$ cat src/rtl/idu_pipe_pkg.sv
// Shared decode constants for the idu stage: one-hot op bit positions,
// major opcodes, funct7 patterns and bus widths.
package idu_pipe_pkg;

    localparam int REG_BUS      = 32;
    localparam int REG_ADDR_BUS = 5;

    // One-hot op positions on dec_info_bus_o. Bit 0 (OR) is relied on downstream.
    localparam int DEC_INFO_W = 20;
    localparam int DEC_OR     = 0;
    localparam int DEC_ADD    = 1;
    localparam int DEC_SUB    = 2;
    localparam int DEC_SLL    = 3;
    localparam int DEC_SLT    = 4;
    localparam int DEC_SLTU   = 5;
    localparam int DEC_XOR    = 6;
    localparam int DEC_SRL    = 7;
    localparam int DEC_SRA    = 8;
    localparam int DEC_AND    = 9;
    localparam int DEC_ADDI   = 10;
    localparam int DEC_SLTI   = 11;
    localparam int DEC_SLTIU  = 12;
    localparam int DEC_XORI   = 13;
    localparam int DEC_ORI    = 14;
    localparam int DEC_ANDI   = 15;
    localparam int DEC_SLLI   = 16;
    localparam int DEC_SRLI   = 17;
    localparam int DEC_SRAI   = 18;
    localparam int DEC_LUI    = 19;

    // Major opcodes, inst[6:2]
    localparam logic [4:0] OPC_OP    = 5'b01100;
    localparam logic [4:0] OPC_OPIMM = 5'b00100;
    localparam logic [4:0] OPC_LUI   = 5'b01101;

    localparam logic [6:0] F7_BASE = 7'b0000000;
    localparam logic [6:0] F7_ALT  = 7'b0100000;

    typedef enum logic [1:0] {
        IMM_NONE  = 2'd0,
        IMM_I     = 2'd1,
        IMM_SHAMT = 2'd2,
        IMM_U     = 2'd3
    } imm_sel_e;

endpackage

$ cat src/rtl/idu_pipe_dec.sv
// Purely combinational RV32I ALU-subset decoder: instruction word to one-hot
// op, immediate, illegal flag and rd write enable.
module idu_pipe_dec
    import idu_pipe_pkg::*;
#(
    parameter int XLEN = 32
) (
    input  logic [31:0]           inst,
    output logic [DEC_INFO_W-1:0] dec_info,
    output logic [XLEN-1:0]       imm,
    output logic                  illegal,
    output logic                  rd_we
);

    logic [4:0] opc;
    logic [2:0] funct3;
    logic [6:0] funct7;
    imm_sel_e   imm_sel;

    assign opc    = inst[6:2];
    assign funct3 = inst[14:12];
    assign funct7 = inst[31:25];

    // Exact-match decode; imm_sel is only set when an op actually matches,
    // so illegal encodings carry a zero immediate.
    always_comb begin
        dec_info = '0;
        imm_sel  = IMM_NONE;
        if (inst[1:0] == 2'b11) begin
            case (opc)
                OPC_OP: begin
                    case (funct3)
                        3'b000: begin
                            if (funct7 == F7_BASE)     dec_info[DEC_ADD] = 1'b1;
                            else if (funct7 == F7_ALT) dec_info[DEC_SUB] = 1'b1;
                        end
                        3'b001: dec_info[DEC_SLL]  = (funct7 == F7_BASE);
                        3'b010: dec_info[DEC_SLT]  = (funct7 == F7_BASE);
                        3'b011: dec_info[DEC_SLTU] = (funct7 == F7_BASE);
                        3'b100: dec_info[DEC_XOR]  = (funct7 == F7_BASE);
                        3'b101: begin
                            if (funct7 == F7_BASE)     dec_info[DEC_SRL] = 1'b1;
                            else if (funct7 == F7_ALT) dec_info[DEC_SRA] = 1'b1;
                        end
                        3'b110: dec_info[DEC_OR]   = (funct7 == F7_BASE);
                        3'b111: dec_info[DEC_AND]  = (funct7 == F7_BASE);
                    endcase
                end
                OPC_OPIMM: begin
                    case (funct3)
                        3'b000: begin dec_info[DEC_ADDI]  = 1'b1; imm_sel = IMM_I; end
                        3'b010: begin dec_info[DEC_SLTI]  = 1'b1; imm_sel = IMM_I; end
                        3'b011: begin dec_info[DEC_SLTIU] = 1'b1; imm_sel = IMM_I; end
                        3'b100: begin dec_info[DEC_XORI]  = 1'b1; imm_sel = IMM_I; end
                        3'b110: begin dec_info[DEC_ORI]   = 1'b1; imm_sel = IMM_I; end
                        3'b111: begin dec_info[DEC_ANDI]  = 1'b1; imm_sel = IMM_I; end
                        3'b001: begin
                            if (funct7 == F7_BASE) begin
                                dec_info[DEC_SLLI] = 1'b1;
                                imm_sel = IMM_SHAMT;
                            end
                        end
                        3'b101: begin
                            if (funct7 == F7_BASE) begin
                                dec_info[DEC_SRLI] = 1'b1;
                                imm_sel = IMM_SHAMT;
                            end else if (funct7 == F7_ALT) begin
                                dec_info[DEC_SRAI] = 1'b1;
                                imm_sel = IMM_SHAMT;
                            end
                        end
                    endcase
                end
                OPC_LUI: begin
                    dec_info[DEC_LUI] = 1'b1;
                    imm_sel = IMM_U;
                end
                default: ;
            endcase
        end
    end

    // Immediate formation; signed casts sign-extend to XLEN.
    always_comb begin
        case (imm_sel)
            IMM_I:     imm = XLEN'($signed(inst[31:20]));
            IMM_SHAMT: imm = XLEN'(inst[24:20]);
            IMM_U:     imm = XLEN'($signed({inst[31:12], 12'b0}));
            default:   imm = '0;
        endcase
    end

    assign illegal = ~|dec_info;
    assign rd_we   = ~illegal & (|inst[11:7]);

endmodule

$ cat src/rtl/idu_pipe.sv
// Registered decode stage between ifu and exu with valid/ready on both sides,
// optional one-entry skid buffer and synchronous flush.
module idu_pipe
    import idu_pipe_pkg::*;
#(
    parameter int XLEN    = 32,
    parameter int REG_AW  = 5,
    parameter bit SKID_EN = 1'b1
) (
    input  logic                  clk,
    input  logic                  rst_n,
    input  logic                  in_valid_i,
    output logic                  in_ready_o,
    input  logic [31:0]           pc_i,
    input  logic [31:0]           inst_i,
    output logic [REG_AW-1:0]     rs1_addr_o,
    output logic [REG_AW-1:0]     rs2_addr_o,
    input  logic [XLEN-1:0]       rs1_data_i,
    input  logic [XLEN-1:0]       rs2_data_i,
    input  logic                  flush_i,
    output logic                  out_valid_o,
    input  logic                  out_ready_i,
    output logic [31:0]           pc_o,
    output logic [XLEN-1:0]       rs1_data_o,
    output logic [XLEN-1:0]       rs2_data_o,
    output logic [XLEN-1:0]       imm_o,
    output logic [REG_AW-1:0]     rd_addr_o,
    output logic                  rd_we_o,
    output logic                  illegal_o,
    output logic [DEC_INFO_W-1:0] dec_info_bus_o
);

    typedef struct packed {
        logic [31:0]           pc;
        logic [XLEN-1:0]       rs1;
        logic [XLEN-1:0]       rs2;
        logic [XLEN-1:0]       imm;
        logic [REG_AW-1:0]     rd;
        logic                  rd_we;
        logic                  illegal;
        logic [DEC_INFO_W-1:0] dec_info;
    } payload_t;

    payload_t in_pl, out_pl, skid_pl;
    logic     out_valid, skid_valid;
    logic     out_valid_nxt, skid_valid_nxt;
    logic     in_fire, out_fire;
    logic     load_out, load_skid, skid_to_out;

    logic [DEC_INFO_W-1:0] dec_info;
    logic [XLEN-1:0]       dec_imm;
    logic                  dec_illegal, dec_rd_we;

    idu_pipe_dec #(.XLEN(XLEN)) u_dec (
        .inst     (inst_i),
        .dec_info (dec_info),
        .imm      (dec_imm),
        .illegal  (dec_illegal),
        .rd_we    (dec_rd_we)
    );

    assign rs1_addr_o = REG_AW'(inst_i[19:15]);
    assign rs2_addr_o = REG_AW'(inst_i[24:20]);

    assign in_pl.pc       = pc_i;
    assign in_pl.rs1      = rs1_data_i;
    assign in_pl.rs2      = rs2_data_i;
    assign in_pl.imm      = dec_imm;
    assign in_pl.rd       = REG_AW'(inst_i[11:7]);
    assign in_pl.rd_we    = dec_rd_we;
    assign in_pl.illegal  = dec_illegal;
    assign in_pl.dec_info = dec_info;

    // With the skid, ready depends only on a flop; without it, ready looks through to exu.
    assign in_ready_o = SKID_EN ? ~skid_valid : (~out_valid | out_ready_i);
    assign in_fire    = in_valid_i & in_ready_o;
    assign out_fire   = out_valid & out_ready_i;

    // Transfer steering: flush beats everything; a held skid entry drains before new input.
    always_comb begin
        load_out       = 1'b0;
        load_skid      = 1'b0;
        skid_to_out    = 1'b0;
        out_valid_nxt  = out_valid;
        skid_valid_nxt = skid_valid;
        if (flush_i) begin
            out_valid_nxt  = 1'b0;
            skid_valid_nxt = 1'b0;
        end else if (skid_valid) begin
            if (out_ready_i) begin
                skid_to_out    = 1'b1;
                skid_valid_nxt = 1'b0;
            end
        end else if (in_fire) begin
            if (out_valid & ~out_ready_i) begin
                load_skid      = 1'b1;
                skid_valid_nxt = 1'b1;
            end else begin
                load_out      = 1'b1;
                out_valid_nxt = 1'b1;
            end
        end else if (out_fire) begin
            out_valid_nxt = 1'b0;
        end
    end

    // Valid flags
    always_ff @(posedge clk or negedge rst_n) begin
        if (!rst_n) begin
            out_valid  <= 1'b0;
            skid_valid <= 1'b0;
        end else begin
            out_valid  <= out_valid_nxt;
            skid_valid <= skid_valid_nxt;
        end
    end

    // Payload registers; not cleared by flush since valid gates them.
    always_ff @(posedge clk or negedge rst_n) begin
        if (!rst_n) begin
            out_pl  <= '0;
            skid_pl <= '0;
        end else begin
            if (load_out)         out_pl <= in_pl;
            else if (skid_to_out) out_pl <= skid_pl;
            if (load_skid)        skid_pl <= in_pl;
        end
    end

    assign out_valid_o    = out_valid;
    assign pc_o           = out_pl.pc;
    assign rs1_data_o     = out_pl.rs1;
    assign rs2_data_o     = out_pl.rs2;
    assign imm_o          = out_pl.imm;
    assign rd_addr_o      = out_pl.rd;
    assign rd_we_o        = out_pl.rd_we;
    assign illegal_o      = out_pl.illegal;
    assign dec_info_bus_o = out_pl.dec_info;

endmodule

$ cat config.mk
export PLATFORM = ihp-sg13g2
export DESIGN_NAME = idu_pipe
export DESIGN_NICKNAME = d
export VERILOG_FILES = /design/src/rtl/idu_pipe_pkg.sv /design/src/rtl/idu_pipe_dec.sv /design/src/rtl/idu_pipe.sv
export SDC_FILE = /design/constraint.sdc
export NUM_CORES = 1
export LEC_CHECK = 0
export ABC_AREA = 1
export BUFFER_PORTS_ARGS = -buffer_cell sg13g2_buf_4
export CORE_MARGIN = 20
export CORE_UTILIZATION = 50
export DETAILED_ROUTE_END_ITERATION = 10
export MAX_ROUTING_LAYER = Metal4
export PLACE_DENSITY = 0.78
export SLEW_MARGIN = 0
export SYNTH_ARGS = -nofsm -noshare
export SYNTH_HDL_FRONTEND = slang
export SYNTH_SLANG_ARGS = --single-unit
$ cat constraint.sdc
create_clock -name clk -period 1.5 [get_ports clk]
set_clock_uncertainty 0.05 [all_clocks]
set_input_delay 0.3 -clock clk [delete_from_list [all_inputs] [get_ports clk]]
set_output_delay 0.3 -clock clk [all_outputs]
set_load 0.01 [all_outputs]
==> impl_metrics.toml, run 1 <==
[outcome]
status = "complete, no violations"

[sta]
setup-violations-final = 0
finalCritPeriodShare_pct = 91.6
finalHoldViolations = 0
fmax_ghz = 0.728
setup_ws_ns = 0.126
relSlewSlack_pct = 90.6
grt_setup_unrepaired = "false"
drv_fanout = 0
worst_hold_slack_ns = 0.111
tightest_slew_ns = 0.236
timing.final.crit_period_ns = 1.37
slew_violations = 0
final.setup.tns_ns = 0

[finish]
final_area_um2 = 31800
layoutNonFillerInstCount = 1692
drive_gt1_share_pct = 27.4
nNetsFinal = 1826
synthToLayoutAreaGrowth_pct = 32.7
diodes = 0
fin_util_pct = 67.5
nFillCells = 2049

[routing]
wl_per_cell_um = 32.4
wl_metal4_um = 1410
dr.pass1.iters = 7
metal2_length_um = 28200
vias_per_cell = 6.30
metal3WireLength_um = 25200
totalWireLength_um = 54900
remaining_drc_errors = 0
dr_total_vias = 10656
postRouteAntennaNets = 0
drt_iter0_drc = 652

[setup_path]
rr_worst_depth = 8
startpoint_type = "flip-flop"
critical-path-top-delay-family = "buffers and inverters"
crit_buf_inv = 4
critPathLaunch = "skid_valid"
r2r_end = "rs2_data_o[17]"
r2r-start = "skid_valid"
reg2reg_setup_slack_ns = 0.13
critPathKind = "flip-flop to flip-flop"
crit_arrival_ns = 1.49
critPathMaxStageDelay_ns = 0.19
critPathSlowestCell = "dfrbpq_1"
crit_path_max_fanout = 8
path_cells = "inv_1 > nand3_1 > nor2_2 > buf_2 > buf_8 > buf_1 > a22oi_1 > o21ai_1"
cp_data_required_time_ns = 1.61
endpoint_kind = "flip-flop"

[clocking]
clk_pin_slew_ns = 0.02
cts_tree = "built"
cts_made_buffers = 48
clkLatencyLatePin_ns = 0.30
clock-root-buffer = "buf_8"
cts_max_path_buffers = 3
htree_levels = 3
clock_sinks = 312

[die]
chipHeight_um = 259
initial_utilization_pct = 50.9
fp-row-count = 57
io_pins = 300
dieArea_um2 = 67000
nWellTaps = 0
coreArea_um2 = 47100
die_x_um = 259

[logic_synthesis]
synth_cell_types = 23
synth-seq-area-share_pct = 63.9
synth_cells = 1229
ys_warn_count = 1
syn_area_um2 = 23900
syn_area_per_cell_um2 = 19.5
syn-num-nets = 1362
synth_seq_cells = 312

[global_routing]
grt_max_degree = 9
grtUsageTotal_pct = 14.6
antenna_found_initial = 0
first_global_vias = 11269
grt_overflow = 0
grt_pass1_wl_um = 82300

[min_path]
hold_end = "skid_valid"
min_from = "flush_i"
hold_path.class = "primary input to flip-flop"
holdPathStages = 2

[place]
port_buffers = 299
placed_area_um2 = 29700
post-place-ws_ns = -0.0535
place_inst = 1643
gp_congestion = 0.701
dp.final_hpwl_um = 42500

[job]
maxCapViolations = 0

[power_and_ir_drop]
p_leak_nw = 1260
total_power_mw = 23.1
ir_drop_v = 0.00814
p_per_area_nw_per_um2 = 728
==> Yosys cell counts <==
master | count | area (um^2)
a21o_1 | 2 | 25.4
a21oi_1 | 56 | 508
a22oi_1 | 153 | 1660
and2_1 | 2 | 18.1
buf_1 | 46 | 334
buf_2 | 39 | 354
buf_4 | 6 | 87.1
buf_8 | 2 | 47.2
dfrbpq_1 | 312 | 15300
inv_1 | 183 | 996
inv_2 | 4 | 29.0
mux2_1 | 100 | 1810
nand2_1 | 57 | 414
nand2_2 | 10 | 109
nand2b_1 | 1 | 9.07
nand3_1 | 6 | 54.4
nand4_1 | 2 | 21.8
nor2_1 | 53 | 385
nor2_2 | 3 | 32.7
nor2b_1 | 3 | 27.2
nor3_1 | 14 | 127
o21ai_1 | 174 | 1580
or2_1 | 1 | 9.07
==> flip-flops by register name, summed over array words and instances, names as in the netlist <==
| register | cells |
|---|---|
| dec_info_bus_o | 20 |
| skid_valid | 1 |
| rs1_data_o | 32 |
| rd_we_o | 1 |
| skid_pl | 155 |
| rs2_data_o | 32 |
| out_valid_o | 1 |
| illegal_o | 1 |
| pc_o | 32 |
| rd_addr_o | 5 |
| imm_o | 32 |
==> what timing repair did <==
action	4_1_cts	5_1_grt
setup endpoints to repair	0	7
endpoints found under the hold margin	0	0
resized for setup	0	4
setup buffers	0	0
hold buffers	0	0
==> worst register-to-register path, stage delays in order, from the launching register on <==
cell and delay (ns):
dfrbpq_1 0.19, inv_1 0.08, nand3_1 0.14, nor2_2 0.11, buf_2 0.17, buf_8 0.12
buf_1 0.19, a22oi_1 0.10, o21ai_1 0.08
==> placed cells by master, fill, tap and decap left out <==
master,netlist,final
buf_4,6,315
dfrbpq_1,312,312
inv_1,183,183
o21ai_1,174,174
a22oi_1,153,153
buf_1,46,111
mux2_1,100,100
nand2_1,57,57
a21oi_1,56,56
nor2_1,53,53
buf_2,39,47
buf_8,2,42
buf_16,0,41
nor3_1,14,14
nand2_2,10,10
nand3_1,6,6
inv_2,4,4
nor2_2,3,3
and2_1,2,2
nand4_1,2,2
nor2b_1,3,2
a21o_1,2,2
nor2b_2,0,1
or2_1,1,1
nand2b_1,1,1
==> power breakdown <==
part	internal, mW	switching (mW)
Combinational	1.47	1.16
Clock	4.30	2.31
Sequential	13.3	0.559
Total	19.1	4.03
==> final cells by class <==
cell class | instances | area (um^2) | area share (%)
Multi-Input combinational cell | 637 | 6800 | 21.4
Clock buffer | 49 | 2030 | 6.38
Sequential cell | 312 | 15300 | 48.1
Timing Repair Buffer | 507 | 6630 | 20.9
Inverter | 187 | 1030 | 3.23
==> how the worst max path moves through the flow <==
stage,end,slack (ns),cells past startpoint
floorplan,imm_o[12],0.22,9
finish,rs2_data_o[17],0.13,8
detailed placement,imm_o[29],-0.05,11
global placement,rs2_data_o[9],0.03,9
global route,imm_o[23],0.007,10
CTS,imm_o[29],0.1,10
==> cells by family after synthesis <==
group                  synth area share, %
and+or+nand+nor                       5.04
DFF                                   63.9
muxes                                 7.58
buffers and inverters                 7.72
AOI/OAI and AO/OA                     15.8
==> layer usage <==
layer | GRT usage, % | share of wire [%]
Metal2 | 25.9 | 51
Metal3 | 17.1 | 46
Metal4 | 0.196 | 2.6
Metal5 | - | 0
No activity file was read; power rests on OpenSTA's default activity.
==> run 2, diff against run 1 <==
--- a/config.mk
+++ b/config.mk
@@ -7,6 +7,7 @@
 export LEC_CHECK = 0
 export ABC_AREA = 1
 export BUFFER_PORTS_ARGS = -buffer_cell sg13g2_buf_4
+export CORE_ASPECT_RATIO = 1.75
 export CORE_MARGIN = 20
 export CORE_UTILIZATION = 50
 export DETAILED_ROUTE_END_ITERATION = 10
==> run 2 against run 1 <==
Effect of this change: register-to-register slack is essentially flat; highest routed layer unchanged; count of clock-buffer cells in the layout is the same; global-route usage grew 0.26 points; largest cell class unchanged; clock power grew 7.9%; final cell count grew 0.95%.
==> impl_metrics.toml, run 2 (synthesis gave the netlist of run 1 again) <==
[clocking]
clk_pin_slew_ns = 0.03
clock-root-buffer = "buf_16"
cts_max_path_buffers = 3
clock_sinks = 312
hold_buffers = 0
cts_tree = "built"
cts_made_buffers = 48
clkLatencyLatePin_ns = 0.26
htree_levels = 3

[setup_path]
critPathKind = "flip-flop to flip-flop"
r2r-start = "out_valid_o"
r2r_end = "skid_pl[143]"
rr_worst_depth = 6
endpoint_kind = "flip-flop"
cp_data_required_time_ns = 1.59
reg2reg_setup_slack_ns = 0.14
crit_arrival_ns = 1.45
startpoint_type = "flip-flop"
crit_path_max_fanout = 8

[sta]
relSlewSlack_pct = 90.0
setup-violations-final = 0
tightest_slew_ns = 0.251
drv_fanout = 0
fmax_ghz = 0.733
setup_ws_ns = 0.136
grt_setup_unrepaired = "false"
finalCritPeriodShare_pct = 91.0
finalHoldViolations = 0
slew_violations = 0
timing.final.crit_period_ns = 1.36

[place]
port_buffers = 299
post-place-ws_ns = -0.130
gp_congestion = 0.704
dp.final_hpwl_um = 43900

[die]
chipHeight_um = 329
die_x_um = 205
io_pins = 300
fp-row-count = 75
nWellTaps = 0
dieArea_um2 = 67700
coreArea_um2 = 46800
initial_utilization_pct = 51.1

[finish]
nNetsFinal = 1842
layout_common_cells = "321 x buf_4, 312 x dfrbpq_1, 183 x inv_1"
regMostFlops = "skid_pl"
drive_gt1_share_pct = 28.1
largest_reg_flops = 155
final_common_cell = "buf_4"
diodes = 0
fin_util_pct = 68.6
synthToLayoutAreaGrowth_pct = 34.1

[global_routing]
grt_pass1_wl_um = 82800
grt_max_degree = 9
first_global_vias = 11220
grtUsageTotal_pct = 14.9
grt_overflow = 0
antenna_found_initial = 0

[routing]
totalWireLength_um = 55100
vias_per_cell = 6.38
wl_per_cell_um = 32.3
dr_total_vias = 10896
dr.pass1.iters = 4
remaining_drc_errors = 0
postRouteAntennaNets = 0
drt_iter0_drc = 557

[job]
maxCapViolations = 0

[power_and_ir_drop]
p_seq_share_pct = 58.7
ir_drop_v = 0.00586
switchingPower_mw = 4.10
p_leak_nw = 1220
clkPwrFrac_pct = 30.1
internal-power_mw = 19.6
pwr-share-comb_pct = 11.1
total_power_mw = 23.7
p_per_area_nw_per_um2 = 737
power.share.switching_pct = 17.3

[min_path]
hold_path.class = "primary input to flip-flop"
hold_end = "skid_valid"
min_from = "flush_i"
holdPathStages = 2

[outcome]
status = "complete, no violations"
[run 2: cell type report]
type	count	area (um^2)
sequential	312	15300
clock buffer	49	2220
multi-input combinational	637	6810
timing repair buffer	523	6760
fill	2009	14700
inverter	187	1030
[run 2: how the worst max path moves through the flow]
stage	startpoint	end	slack, ns	cells past startpoint
after floorplan	inst_i[2]	imm_o[12]	0.22	9
after global placement	out_ready_i	rs1_data_o[2]	0.03	9
after detailed placement	out_ready_i	rs1_data_o[26]	-0.13	10
after CTS	skid_valid	rs1_data_o[26]	0.01	9
after global routing	out_valid_o	pc_o[3]	0.02	8
final	out_valid_o	skid_pl[143]	0.14	6
[run 2: layer usage]
layer | routed length, um | vias to the layer above | GRT usage [%]
Metal2 | 30600 | 5179 | 29.3
Metal1 | - | 5412 | -
Metal4 | 1900 | 0 | 0.172
Metal5 | 0 | - | -
Metal3 | 22700 | 305 | 15.1
[run 2: what timing repair did]
item | CTS | global route
gates resized for setup | 0 | 2
hold endpoints to repair | 0 | 0
setup buffers | 0 | 0
endpoints found under the setup margin | 0 | 8
[run 2: power groups by stage]
stage / clock network [mW] / logic [mW] / registers, mW
after global placement: 0 / 2.55 / 13.9
after floorplan: 0 / 1.02 / 13.9
final: 7.13 / 2.63 / 13.9
after CTS: 7.16 / 2.65 / 13.9
after detailed placement: 0 / 2.62 / 14.0
after global routing: 7.43 / 2.87 / 14.0
[run 2: through the flow]
stage / std cells / hold WS, ns / cell area (um^2) / TNS (ns)
3_3_place_gp: 1658 / 0.230 / 29900 / 0
2_1_floorplan: 1229 / 0.219 / 23900 / 0
6_report: 1708 / 0.132 / 32100 / 0
4_1_cts: 1708 / 0.0959 / 32100 / 0
5_1_grt: 1708 / 0.0926 / 32100 / 0
3_5_place_dp: 1659 / 0.232 / 29900 / -0.780
[run 2: critical path, cell delays in order, from the launching register on]
cell and delay [ns]:
dfrbpq_1 0.21, nor2b_1 0.17, nor2b_1 0.17, buf_1 0.16, buf_8 0.12, buf_2 0.15
mux2_1 0.20
==> run 3, diff against run 2 <==
==> constraint.sdc (replaced) <==
create_clock -name clk -period 1.5 [get_ports clk]
set_clock_uncertainty 0.05 [all_clocks]
set_input_delay 0.3 -clock clk [delete_from_list [all_inputs] [get_ports clk]]
set_output_delay 0.3 -clock clk [all_outputs]
set_load 0.1 [all_outputs]
==> run 3 against run 2 <==
Effect of this change: total power rose by 8.6%; critical path depth is 2 higher; core utilization is 0.83 points higher; sequential cell count stayed put; final cell count grew 1.5%; clock power barely moved; cell area rose by 1.2%; combinational power grew 76%; global-route usage grew 0.53 points; via count rose by 0.79%; sequential share of layout area decreased by 0.56 points; sequential power about the same; critical path type unchanged; highest routed layer unchanged.
==> impl_metrics.toml, run 3 (synthesis gave the netlist of run 1 again) <==
[outcome]
status = "complete, no violations"

[setup_path]
crit_path_max_fanout = 8
cp_data_required_time_ns = 1.59
critPathMostFrequentCell = "buf_4"
critical-path-top-delay-family = "buffers and inverters"
crit_buf_inv = 5
critPathMaxStageDelay_ns = 0.19
startpoint_type = "flip-flop"
critPathKind = "flip-flop to flip-flop"
critPathSlowestCell = "dfrbpq_1"
path_cells = "inv_1 > nand3_1 > buf_1 > nor2b_2 > buf_8 > buf_4 > buf_4 > mux2_1"
endpoint_kind = "flip-flop"
crit_arrival_ns = 1.50

[sta]
finalCritPeriodShare_pct = 94.1
drv_fanout = 0
setup-violations-final = 0
grt_setup_unrepaired = "false"
relSlewSlack_pct = 89.4
slew_violations = 0
setup_ws_ns = 0.0889
finalHoldViolations = 0
final.setup.tns_ns = 0
fmax_ghz = 0.709
timing.final.crit_period_ns = 1.41
tightest_slew_ns = 0.266

[power_and_ir_drop]
ir_drop_v = 0.0166
internal-power_mw = 19.6
p_leak_nw = 1210
p_seq_share_pct = 54.2
power.share.switching_pct = 23.6
clkPwrFrac_pct = 27.8
switchingPower_mw = 6.08
p_per_area_nw_per_um2 = 791
pwr-share-comb_pct = 18.0

[clocking]
htree_levels = 3
cts_max_path_buffers = 3
clk_pin_slew_ns = 0.02
cts_tree = "built"
clock-root-buffer = "buf_16"
hold_buffers = 0
clkLatencyLatePin_ns = 0.26
cts_made_buffers = 48
clock_sinks = 312

[finish]
diodes = 0
final_common_cell = "buf_4"
nFillCells = 1998
drive_gt1_share_pct = 27.6
largest_reg_flops = 155
regMostFlops = "skid_pl"
synthToLayoutAreaGrowth_pct = 35.7
nNetsFinal = 1867
layout_common_cells = "327 x buf_4, 311 x dfrbpq_1, 183 x inv_1"
layoutNonFillerInstCount = 1733

[die]
chipHeight_um = 329
dieArea_um2 = 67700
io_pins = 300
coreArea_um2 = 46800
initial_utilization_pct = 51.1
die_x_um = 205
fp-row-count = 75
nWellTaps = 0

[place]
post-place-ws_ns = -0.164
gp_congestion = 0.686
place_inst = 1683
dp.final_hpwl_um = 45000
port_buffers = 299

[routing]
drt_iter0_drc = 613
wl_per_cell_um = 32.7
metal2_length_um = 31800
remaining_drc_errors = 0
vias_per_cell = 6.34
postRouteAntennaNets = 0
dr.pass1.iters = 5
metal3WireLength_um = 22900
wl_metal4_um = 2080
dr_total_vias = 10982
totalWireLength_um = 56700

[min_path]
hold_path.class = "primary input to flip-flop"

[global_routing]
grt_pass1_wl_um = 85400
first_global_vias = 11261
antenna_found_initial = 0
grtUsageTotal_pct = 15.4
grt_overflow = 0
grt_max_degree = 9

[job]
maxCapViolations = 0
-- run 3: timing repair --
action,in CTS,in global routing
gates resized for setup,1,2
pin swaps,0,1
cloned,0,0
endpoints found under the setup margin,2,32
setup buffers,0,1
-- run 3: power groups by stage --
| stage | registers [mW] | logic, mW | clock network (mW) |
|---|---|---|---|
| 2_1_floorplan | 15.8 | 1.08 | 0 |
| 4_1_cts | 13.9 | 4.66 | 7.19 |
| 3_5_place_dp | 14.0 | 4.63 | 0 |
| 3_3_place_gp | 13.9 | 4.56 | 0 |
| 5_1_grt | 14.0 | 4.88 | 7.48 |
| 6_report | 13.9 | 4.64 | 7.15 |
-- run 3: path summary, 6_finish.rpt --
| path | start | end | slack [ns] | cells after the start |
|---|---|---|---|---|
| max in group asynchronous | rst_n | rs1_data_o[16] | 0.52 | 4 |
| worst min register to register | skid_pl[38] | skid_pl[38] | 0.24 | 2 |
| min in group asynchronous | rst_n | imm_o[11] | 0.29 | 2 |
| worst max-delay path | skid_valid | skid_pl[114] | 0.09 | 8 |
| worst min-delay path | flush_i | skid_valid | 0.13 | 2 |
| worst max register to register | skid_valid | skid_pl[114] | 0.09 | 8 |
-- run 3: through the flow --
step	utilization [%]	cell area (um^2)	power, mW	hold slack, ns
4_1_cts	69.3	32500	25.8	0.0863
3_5_place_dp	64.6	30200	18.6	0.232
5_1_grt	69.4	32500	26.4	0.0845
2_1_floorplan	-	23900	16.9	0.219
3_3_place_gp	64.6	30200	18.5	0.228
6_report	69.4	32500	25.7	0.130
-- run 3: layout make-up --
class,instances,area [um^2],area share (%)
Sequential cell,312,15300,47.1
Multi-Input combinational cell,637,6810,21.0
Timing Repair Buffer,548,7140,22.0
Clock buffer,49,2220,6.84
Inverter,187,1030,3.16
-- run 3: worst register-to-register path: cells and delay by family, from the launching register on --
kind                   cells  stage delay [ns]
AND/OR/NAND/NOR            2             0.27
flip-flops                 1             0.19
buffers and inverters      5             0.60
multiplexers               1             0.18
-- run 3: layer usage --
metal	part of all wire (%)	vias to the layer above	GRT usage (%)
Metal2	56	5238	30.6
Metal3	40	287	15.2
Metal1	-	5457	-
Metal4	3.7	0	0.402
Metal5	0	-	-
